[config.mk]
export PLATFORM = ihp-sg13g2
export DESIGN_NAME = maj_net_eval
export DESIGN_NICKNAME = d
export VERILOG_FILES = /design/src/rtl/maj_net_eval.sv
export SDC_FILE = /design/constraint.sdc
export NUM_CORES = 1
export LEC_CHECK = 0
export BUFFER_PORTS_ARGS = -buffer_cell sg13g2_buf_1
export CAP_MARGIN = 10
export CORE_AREA = 24 24 138 226
export DETAILED_ROUTE_END_ITERATION = 6
export DIE_AREA = 0 0 162 250
export GPL_TIMING_DRIVEN = 0
export PLACE_DENSITY = 0.81
export SYNTH_ARGS = -nofsm -noshare
export SYNTH_HDL_FRONTEND = slang
export SYNTH_SLANG_ARGS = --single-unit
[constraint.sdc]
create_clock -name clk -period 1.97 [get_ports clk]
set_clock_uncertainty 0.15 [all_clocks]
set_input_delay 0.0985 -clock clk [delete_from_list [all_inputs] [get_ports clk]]
set_output_delay 0.0985 -clock clk [all_outputs]
set_load 0.1 [all_outputs]
[src/rtl/maj_net_eval.sv]
// Sequential evaluator for a programmable chain of 3-input majority gates, one gate per cycle.
// Latency: out_valid rises N_GATES+1 cycles after the accept cycle; one vector per N_GATES+2 cycles.
// Backpressure: in_ready is low outside IDLE; result and out_y are held in DONE until out_ready.
//
// Ports:
//   clk, rst              clock, synchronous active-high reset (also clears the program)
//   cfg_we/addr/data      program one gate: data = {c, b, a}, each field {inv, sel}
//   cfg_err               one-cycle pulse when a write is dropped (busy or bad address)
//   in_valid/ready/x      input vector handshake
//   out_valid/ready/y     result handshake; out_fwd_err flags an illegal operand read
module maj_net_eval #(
  parameter int N_IN    = 7,
  parameter int N_GATES = 6,
  localparam int SEL_W  = $clog2(N_IN + N_GATES + 1),
  localparam int CFG_W  = 3 * (SEL_W + 1),
  localparam int AW     = (N_GATES > 1) ? $clog2(N_GATES) : 1
) (
  input  logic             clk,
  input  logic             rst,
  input  logic             cfg_we,
  input  logic [AW-1:0]    cfg_addr,
  input  logic [CFG_W-1:0] cfg_data,
  output logic             cfg_err,
  input  logic             in_valid,
  output logic             in_ready,
  input  logic [N_IN-1:0]  in_x,
  output logic             out_valid,
  input  logic             out_ready,
  output logic             out_y,
  output logic             out_fwd_err
);

  localparam int FW = SEL_W + 1;

  typedef enum logic [1:0] {S_IDLE, S_EVAL, S_DONE} state_t;

  state_t            r_state;
  state_t            w_state_nxt;
  logic [CFG_W-1:0]  r_cfg [N_GATES];
  logic [N_IN-1:0]   r_x;
  logic [N_GATES-1:0] r_g;
  logic [AW-1:0]     r_k;
  logic              r_fwd_err;
  logic              r_cfg_err;

  logic              w_accept;
  logic              w_cfg_ok;
  logic              w_last;
  logic [CFG_W-1:0]  w_cfg_k;
  logic [1:0]        w_op_a, w_op_b, w_op_c;
  logic              w_gate;
  logic              w_gate_err;

  // Resolve one operand field: returns {illegal_read, value_after_inversion}.
  // Gate results are only legal when they come from an earlier gate (j < k);
  // anything else reads as 0 before the inversion bit is applied.
  function automatic logic [1:0] f_operand(
    input logic [FW-1:0]      fld,
    input logic [N_IN-1:0]    x,
    input logic [N_GATES-1:0] g,
    input logic [AW-1:0]      k
  );
    logic raw;
    logic err;
    int   sel;
    raw = 1'b0;
    err = 1'b0;
    sel = int'(fld[SEL_W-1:0]);
    for (int i = 0; i < N_IN; i++) begin
      if (sel == i + 1) raw = x[i];
    end
    for (int j = 0; j < N_GATES; j++) begin
      if (sel == N_IN + 1 + j) begin
        if (j < int'(k)) raw = g[j];
        else             err = 1'b1;
      end
    end
    if (sel > N_IN + N_GATES) err = 1'b1;
    return {err, raw ^ fld[SEL_W]};
  endfunction

  assign w_cfg_k    = r_cfg[r_k];
  assign w_op_a     = f_operand(w_cfg_k[0 +: FW],      r_x, r_g, r_k);
  assign w_op_b     = f_operand(w_cfg_k[FW +: FW],     r_x, r_g, r_k);
  assign w_op_c     = f_operand(w_cfg_k[2*FW +: FW],   r_x, r_g, r_k);
  assign w_gate     = (w_op_a[0] & w_op_b[0]) | (w_op_a[0] & w_op_c[0]) | (w_op_b[0] & w_op_c[0]);
  assign w_gate_err = w_op_a[1] | w_op_b[1] | w_op_c[1];

  assign w_last   = (r_k == AW'(N_GATES - 1));
  assign w_accept = in_valid && (r_state == S_IDLE);
  // Program is frozen outside IDLE so an evaluation always sees one consistent netlist.
  assign w_cfg_ok = cfg_we && (r_state == S_IDLE) && (int'(cfg_addr) < N_GATES);

  always_comb begin
    w_state_nxt = r_state;
    in_ready    = 1'b0;
    out_valid   = 1'b0;
    case (r_state)
      S_IDLE: begin
        in_ready = 1'b1;
        if (in_valid) w_state_nxt = S_EVAL;
      end
      S_EVAL: begin
        if (w_last) w_state_nxt = S_DONE;
      end
      S_DONE: begin
        out_valid = 1'b1;
        if (out_ready) w_state_nxt = S_IDLE;
      end
      default: w_state_nxt = S_IDLE;
    endcase
  end

  always_ff @(posedge clk) begin
    if (rst) begin
      r_state   <= S_IDLE;
      r_x       <= '0;
      r_g       <= '0;
      r_k       <= '0;
      r_fwd_err <= 1'b0;
      r_cfg_err <= 1'b0;
      for (int i = 0; i < N_GATES; i++) r_cfg[i] <= '0;
    end else begin
      r_state   <= w_state_nxt;
      r_cfg_err <= cfg_we && !w_cfg_ok;
      if (w_cfg_ok) r_cfg[cfg_addr] <= cfg_data;
      if (w_accept) begin
        r_x       <= in_x;
        r_g       <= '0;
        r_fwd_err <= 1'b0;
        r_k       <= '0;
      end
      if (r_state == S_EVAL) begin
        r_g[r_k]  <= w_gate;
        r_fwd_err <= r_fwd_err | w_gate_err;
        // Wrap to 0 after the last gate so the config read index stays in range.
        r_k       <= w_last ? '0 : r_k + AW'(1);
      end
    end
  end

  assign out_y       = r_g[N_GATES-1];
  assign out_fwd_err = r_fwd_err;
  assign cfg_err     = r_cfg_err;

endmodule

======== Word level (Yosys, flattened, before mapping) ========
Memories as Yosys holds them, arrays and structs flattened. A register that Yosys moved wholly into a read port is not among the register bits.
Cells that the tools add are included.
storage, ports and cells
  output and inout bits ................... 5
  memories ................................ 1
  RAM bits ................................ 90
  bits in registers ....................... 20
memories
  name   words  width  rd ports  clocked after memory_dff  wr ports  RTL line  RTL
  r_cfg  6      15     1         1                         6         39        logic [CFG_W-1:0] r_cfg [N_GATES];
cells by class
  reductions and logical operators ........ 10
  mux-type cells .......................... 121
  add/subtract/negate cells ............... 1
  magnitude comparators ................... 12
  equal/unequal tests ..................... 45
  bitwise gates (word level) .............. 11
operators by type and width
  kind                   count
  $mux W1                105
  $eq A4 B4 Y1 const B   24
  $eq A4 B3 Y1 const B   12
  $mux W3                6
  $mux W6                3
  $mux W15               1
  $reduce_or A15 Y1      1
  $eq A4 B2 Y1 const B   3
  $gt A4 B4 Y1 const B   3
  $bwmux W6              1
  $lt A1 B3 Y1 const A   2
  $lt A2 B3 Y1 const A   2
  $lt A3 B3 Y1 const A   2
  $mux W2                3
  $ne A2 B2 Y1 const B   3
  $pmux W2 S3            1
  $logic_and A1 B1 Y1    5
  $or A1 B1 Y1           5
  $lt A3 B4 Y1 const B   1
  $add A3 B1 Y3 const B  1
  $and A1 B1 Y1          3
  $demux W1 S3           1
  $eq A3 B3 Y1 const B   1
  $ge A3 B1 Y1 const B   1
  8 further kinds        10

======== Logic depth before layout (Yosys ltp) ========
Gate-level depths: netlist of the first run.
  depth after elaboration ................. 26
  depth in mapped cells ................... 13

======== Worst setup path before layout of the first run ========
OpenSTA, ideal clock, no wires.
  path kind ............................... register to register
  start ................................... register r_state[0]
  end ..................................... memory r_cfg[3][10] in the netlist's numbering
  path buffers ............................ 2
  slack ................................... -0.184 ns
  period minus slack after synthesis ...... 2.154 ns
  stages on the path, launching flop included .. 9
  arrival ................................. 1.886 ns
  setup time .............................. 0.118 ns
  cells stage by stage .................... dfrbpq_1 -> nor2_1 -> inv_1 -> a21oi_1 -> nor2b_1 -> nand3_1 -> buf_1 -> buf_1 -> mux2_1
RTL lines
  element                 RTL line  RTL
  start, declared         37        state_t r_state;
  start signal, assigned  124       r_state <= w_state_nxt;
  end, declared           39

==> results.md, run 1 <==
- Min Tclk post-route: 2290 ps
- Seq/Total Area, Yosys: 46.0%
- Io pins: 35
- Pin count of the biggest net entering global routing: 17
- Max-fanout violation count: 1
- Clock tree buffer depth: 3
- Storage cell area: 5540 sq um
- Gpl congestion: 0.559
- I/O Buffers: 33
- Number of global-route vias before repair: 6,469
- Clock root buffer: buf_8
- Die extent in y: 250 microns
- Leak: 0.531 uW
- Hold WC Path Type: in2reg
- Sequential share of power: 45.1%
- Unrepaired setup endpoints after global routing: yes
- Number of DRC markers in iteration 0: 738
- R2r setup slk: -320 ps
- Final Max Tran Viols: 0
- # fillers: 907
- Slew margin rel.: 83.0%
- Mapped Cells: 700
- Max cap viols: 0
- CTS tree: done
- H-tree levels: 5
- Start point of the worst hold path: cfg_addr[2]
- Final setup margin: -316 ps
- Die ar.: 40,500 sq um
- FP Rows: 52
- Power Density: 440 nW/um^2
- Drt first pass iters: 4
- Initial core utilization: 53.9%
- Global-route wire length before repair: 48.9 mm
- Drt drc: 0
- Crit Path Category: reg2reg
- Syn avg cell area: 17.2 sq um
- Reg2Reg Depth: 16
- Fmax: 0.437 GHz
- Setup WS pre-CTS: -1420 ps
- Area Overhead vs Synth: 33.7%
- Tightest Pin Transition: 426 ps
- # placed instances: 884
- Tap cells: 0
- Part of the total power dissipated in the clock network: 48.6%
- DRT Wirelength: 32.9 mm
- Layout Cells excl Fill: 1,020
- Synth warn: 3
- Nets: 1,037
- Grt total ovfl: 0
- CTS buffer count: 49
- VDD IR max: 7.76 mV
- HPWL Detailed: 22.2 mm
- Via count: 6,907
- Comb power frac: 6.3%
- DRT antenna net count: 0
- Worst-path clk slew: 30 ps
- All-layer global routing usage: 11.2%
- CP Capture Type: flip-flop
- Fraction of layout cells with a size suffix above 1: 10.6%
- Hold Crit Endpoint: r_cfg[0][1]
- Cell Int Power: 5810 uW
- Critical Path Slowest Stage Cell: dfrbpq_2
- Clk Latency, worst-skew pair: 370 ps
- Multi-input logic area: 5840 sq um
- Tcrit/Tclk final: 116%
- FF+latch count, synth: 113
- Worst EP required: 2060 ps
- Die Wd: 162 microns
- Failing checks: max-fanout violations, negative setup slack
- Switching share of power: 18.1%
- Initial antenna violation count: 0
- Antenna diode count: 0
- Hold Vio Cnt, Final: 0
- Capturing point of the worst reg2reg path: r_g[3]
- Final setup vio count: 7
- Hold Path Depth: 6
- CP cell instances: buf_16 -> buf_16 -> buf_16 -> buf_16 -> mux2_2 -> buf_2 -> and2_1 -> nor4_2 -> buf_2 -> a221oi_1 -> a221oi_1 -> a221oi_1 -> xor2_1 -> buf_2 -> o21ai_1 -> o21ai_1
- Worst EP arrival: 2370 ps
- CP dominant cell by count: buf_16
- Mean routed wirelength per cell: 32.3 microns
- WHS: 61.0 ps
- CP peak stage delay: 200 ps
- Critical path peak fanout: 8
- Clock sink total: 113
- Setup crit start kind: flip-flop
- Drt via density: 6.77
- Post-synth design cell area: 12,000 sq um
- Core area: 22,400 sq um
- Status: complete, but fails checks
- P_sw: 1280 uW
- Synth unique cells: 33
-- power by group through the flow --
stage | registers [uW] | logic (uW) | clock network (uW)
3_5_place_dp | 3220 | 345 | 0
4_1_cts | 3190 | 426 | 3420
6_report | 3200 | 448 | 3450
2_1_floorplan | 3220 | 228 | 0
5_1_grt | 3200 | 474 | 3560
3_3_place_gp | 3220 | 321 | 0
-- synthesized netlist by cell type (all sizes together) --
master	count	share of area, %
nand2b	33	2.5
nand3	33	2.5
a22oi	35	3.2
or3	1	0.11
mux2	78	12
o21ai	56	4.2
a21oi	28	2.2
nor4	5	0.72
and3	7	0.74
mux4	15	4.7
nor3	6	0.45
nand2	76	4.6
dfrbpq	113	46
xor2	3	0.36
tiehi	1	0.060
nand4	3	0.27
nor2	21	1.3
nor2b	56	4.2
and2	17	1.3
or2	1	0.075
buf	50	4.1
nand3b	1	0.11
a21o	4	0.42
a221oi	22	2.7
inv	35	1.6
-- cells by family after synthesis --
kind of cell,synth area share [%]
simple gates,18.8
compound gates,12.6
flops,46.0
mux,16.5
buf+inv,5.67
xor+xnor,0.362
other cells,0.0603
-- worst max-delay path, delay by kind of cell, from the launching register on --
family,cells,cell delay (ps)
flops,1,200
compound gates,5,530
mux,1,190
xor+xnor,1,150
buf+inv,7,700
simple gates,2,230
-- how the worst max path moves through the flow --
| stage | start | to | cells after the start |
|---|---|---|---|
| floorplan | flip-flop | r_g[0] | 11 |
| global placement | flip-flop | r_g[3] | 10 |
| detailed placement | flip-flop | out_fwd_err | 17 |
| CTS | flip-flop | r_g[5] | 15 |
| global route | flip-flop | r_g[0] | 15 |
| finish | flip-flop | r_g[3] | 16 |
-- cell usage in the layout, fill, tap and decap left out --
cell type / netlist / final
nand3b_1: 1 / 1
nor2b_2: 1 / 1
inv_1: 35 / 49
nand2_2: 0 / 2
mux4_1: 15 / 15
nand2_1: 76 / 74
buf_1: 36 / 120
dlygate4sd3_1: 0 / 29
buf_16: 2 / 22
nor4_2: 3 / 3
a21oi_2: 1 / 1
a21oi_1: 27 / 27
o21ai_1: 56 / 56
dfrbpq_1: 113 / 112
dfrbpq_2: 0 / 1
and2_1: 17 / 17
buf_4: 3 / 9
nand2b_1: 33 / 33
a21o_1: 4 / 4
nand3_1: 33 / 33
a221oi_1: 22 / 22
nand4_1: 3 / 3
nor4_1: 2 / 2
or3_1: 1 / 1
or2_1: 1 / 1
inv_2: 0 / 1
nor2_2: 0 / 2
xor2_1: 3 / 3
tiehi: 1 / 113
nor2_1: 21 / 19
mux2_2: 1 / 3
buf_2: 8 / 22
nor2b_1: 55 / 55
nor3_1: 6 / 6
mux2_1: 77 / 75
buf_8: 1 / 41
and3_1: 7 / 7
a22oi_1: 35 / 35
-- registers in the layout, indices dropped and copies added, names as in the netlist, named ones only --
signal,flops
r_state,2
cfg_err,1
r_x,7
out_fwd_err,1
r_k,3
r_cfg,90
r_g,6
-- metrics by stage --
stage	TNS [ps]	util [%]	area [sq um]	power, uW
after CTS	-1400	71.8	16100	7040
after floorplan	0	-	12900	3440
final	-2100	72.0	16100	7090
after global placement	-2770	58.6	13100	3540
after detailed placement	-9800	59.8	13400	3560
after global routing	-2830	72.0	16100	7240
-- per-layer routing --
layer / vias to the layer above / GRT usage (%) / routed length [microns]
Metal1: 3104 / - / -
Metal3: 585 / 13.0 / 11100
Metal4: 20 / 3.80 / 5700
Metal5: - / 0 / 91
Metal2: 3198 / 30.4 / 16000
-- timing repair --
item | in CTS | in global routing
hold buffers | 29 | 0
setup buffers | 44 | 4
pin swaps | 32 | 15
resized for setup | 46 | 9
endpoints found under the setup margin | 12 | 24
endpoints found under the hold margin | 100 | 0
-- final cells by class --
type                            count  area share (%)
Clock buffer                       49            9.34
Sequential cell                   113            34.4
Tie cell                          113            5.09
Clock inverter                     15           0.507
Inverter                           35            1.19
Multi-Input combinational cell    501            36.2
Buffer                             48            3.17
Timing Repair Buffer              146            10.1
(Power assumes the default switching activity.)
==> inputs of run 2 (changes only) <==
- ABC_AREA: unset -> 1
- CORE_AREA: 24 24 138 226 -> 24 24 137 224
- DIE_AREA: 0 0 162 250 -> 0 0 161 248
==> results.md, run 2 <==
- Post-synth design cell area: 11,800 sq um (-2.0%)
- Tcrit/Tclk final: 104% (-12 points)
- Most common cell in the netlist: nand2_1
- # placed instances: 1,011 (+14%)
- Core area: 22,200 sq um (-0.84%)
- Pin count of the biggest net entering global routing: 17 (unchanged)
- Die extent in y: 248 microns (-0.80%)
- Largest reg by FF count: r_cfg
- Clk Latency, worst-skew pair: 360 ps (about the same)
- Part of the total power dissipated in the clock network: 48.0% (-0.6 points)
- Mean routed wirelength per cell: 25.8 microns (-20%)
- Reg2Reg Depth: 20 (+4)
- Cell Int Power: 5790 uW (-0.29%)
- Switching share of power: 17.9% (-0.14 points)
- Comb power frac: 6.2% (about the same)
- Sequential share of power: 45.8% (+0.7 points)
- Fmax: 0.488 GHz (+11%)
- HPWL Detailed: 20.9 mm (-5.9%)
- Unrepaired setup endpoints after global routing: yes
- Antenna diode count: 0 (unchanged)
- Final setup margin: -80.9 ps (+235 ps)
- Worst EP arrival: 2140 ps (-230 ps)
- CTS tree: done
- Layout Cells excl Fill: 1,141 (+12%)
- Area share of the largest cell type after synthesis: 46.9% (+0.96 points)
- CP Capture Type: flip-flop
- Die ar.: 39,900 sq um (-1.4%)
- FP Rows: 52 (unchanged)
- Leak: 0.521 uW (-1.9%)
- Seq/Total Area, Yosys: 46.9% (+0.96 points)
- Most frequent cells in the layout: nand2_1, o21ai_1, tiehi
- Number of global-route vias before repair: 6,121 (-5.4%)
- Hold Path Depth: 2 (-4)
- Clock root buffer: buf_8
- Status: complete, but fails checks
- Area Overhead vs Synth: 35.8%
- Biggest regs: r_cfg (90), r_x (7), r_g (6)
- Global-route wire length before repair: 43.4 mm (-11%)
- Via count: 6,799 (-1.6%)
- Die Wd: 161 microns (-0.62%)
- Final Cell Area: 16,000 sq um (-0.54%)
- FF+latch count, synth: 113 (unchanged)
- Final setup vio count: 6 (-1)
- Synth cell count leaders: nand2_1, o21ai_1, dfrbpq_1, inv_1, nor2_1
- Initial antenna violation count: 0 (unchanged)
- Number of DRC markers in iteration 0: 680 (-7.9%)
- P_sw: 1270 uW (-1.2%)
- Max-fanout violation count: 1 (unchanged)
- Crit Path Category: reg2reg
- Grt total ovfl: 0 (unchanged)
- Synth unique cells: 33 (unchanged)
- Gpl congestion: 0.539 (-3.5%)
- CTS buffer count: 49 (unchanged)
- Commonest non-fill, non-tap cell in the layout: nand2_1
- DRT antenna net count: 0 (unchanged)
- VDD IR max: 5.48 mV (-29%)
- Nets: 1,158 (+12%)
- Tightest Pin Transition: 436 ps (+9.33 ps)
- Hold Vio Cnt, Final: 0 (unchanged)
- Io pins: 35 (unchanged)
- Failing checks: max-fanout violations, negative setup slack
- Mapped Cells: 831 (+19%)
- Setup crit start kind: flip-flop
- Drt first pass iters: 5 (+1)
- All-layer global routing usage: 9.79% (-1.4 points)
- Initial core utilization: 53.2% (-0.65 points)
- Syn avg cell area: 14.2 sq um (-17%)
- Tap cells: 0 (unchanged)
- DRT Wirelength: 29.5 mm (-11%)
- Synth warn: 3 (unchanged)
- Drt via density: 5.96 (-12%)
- Min Tclk post-route: 2050 ps (-235 ps)
- Clock tree buffer depth: 3 (unchanged)
- Drt drc: 0 (unchanged)
- Power Density: 441 nW/um^2 (about the same)
- Placed Area: 13,100 sq um (-2.1%)
- H-tree levels: 5 (unchanged)
- Final Max Tran Viols: 0 (unchanged)
- Synth area leaders: dfrbpq_1, nand2_1, o21ai_1, nor2_1, nand3_1
- Slew margin rel.: 82.6% (-0.37 points)
- Hold WC Path Type: reg2reg
- Largest area contributor in the netlist: dfrbpq_1
- I/O Buffers: 33 (unchanged)
- Critical path peak fanout: 8 (unchanged)
- Max reg flops: 90 (unchanged)
- Fraction of layout cells with a size suffix above 1: 17.3% (+6.7 points)
- Worst EP required: 2060 ps (about the same)
- Main synth FF type: dfrbpq_1
- Clock sink total: 113 (unchanged)
- Worst-path clk slew: 20 ps (about the same)
- Max cap viols: 0 (unchanged)
run 2: cell types whose count changed in the layout (fill, tap and decap cells not counted), sizes merged, moves of 20 or more:
cell	change
mux2	-78
a22oi	-32
inv	+41
a221oi	-20
nand2	+136
nor2b	-48
buf	-21
o21ai	+66
nor2	+66
run 2: layer usage:
metal   vias up  wire [microns]  GRT usage, %
Metal1     3285               -             -
Metal2     3054           15700          27.8
Metal3      453            9380          11.1
Metal4        7            4340          2.51
Metal5        -              50             0
run 2: worst paths after layout:
kind | startpoint | to | slack, ps
worst min-delay path | r_cfg[5][5] | r_cfg[5][5] | 140
worst max-delay path | flip-flop | r_g[3] | -80
worst min register to register | r_cfg[5][5] | r_cfg[5][5] | 140
worst max register to register | flip-flop | r_g[3] | -80
run 2: critical path, stage by stage, from the launching register on:
cell      delay (ps)
dfrbpq_2         210
buf_16            90
inv_4             30
buf_8             80
buf_16            80
buf_8             80
buf_8             80
nand3_1           60
nand2_2           60
a21oi_2          120
nor2_2           100
nand3_1           60
nand2_1           70
nor3_2           130
nand2_1           70
nand2_1           40
nand2_1           60
or2_1            120
nand2_2           90
nand2_2           70
a21oi_2           70
run 2: power groups by stage:
stage                     combinational [uW]  clock, uW  sequential, uW
after CTS                                414       3390            3230
after global placement                   312          0            3250
after global routing                     477       3520            3230
final                                    439       3390            3230
after detailed placement                 338          0            3250
after floorplan                          224          0            3240
run 2: cells by family after synthesis:
group | share of synthesized area [%]
AOI/OAI and AO/OA | 14.2
other | 0.0615
DFF | 46.9
xor gates and xnor gates | 0.123
and+or+nand+nor | 29.8
buffers and inverters | 8.86
run 2: area by class of cell:
type,instances,area (sq um)
Buffer,43,624
Clock buffer,49,1500
Clock inverter,15,81.6
Fill cell,974,6150
Inverter,76,459
Multi-Input combinational cell,597,5340
Sequential cell,113,5540
Tie cell,113,820
Timing Repair Buffer,135,1650
run 2: what timing repair did:
item,CTS,global route
pin swaps,20,37
cloned,0,0
setup buffers,22,13
resized for setup,59,33
endpoints found under the setup margin,32,39
hold buffers,34,0
endpoints found under the hold margin,103,0
run 2: through the flow:
| step | hold slack (ps) | utilization [%] | power, uW | setup WS [ps] | TNS (ps) |
|---|---|---|---|---|---|
| after floorplan | 36.1 | - | 3470 | 219 | 0 |
| after global placement | 125 | 58.0 | 3560 | 5.19 | 0 |
| after detailed placement | 129 | 59.1 | 3590 | -705 | -6420 |
| after CTS | 123 | 71.1 | 7040 | -79.3 | -487 |
| after global routing | 121 | 72.3 | 7230 | -227 | -1440 |
| final | 136 | 72.3 | 7060 | -80.9 | -434 |
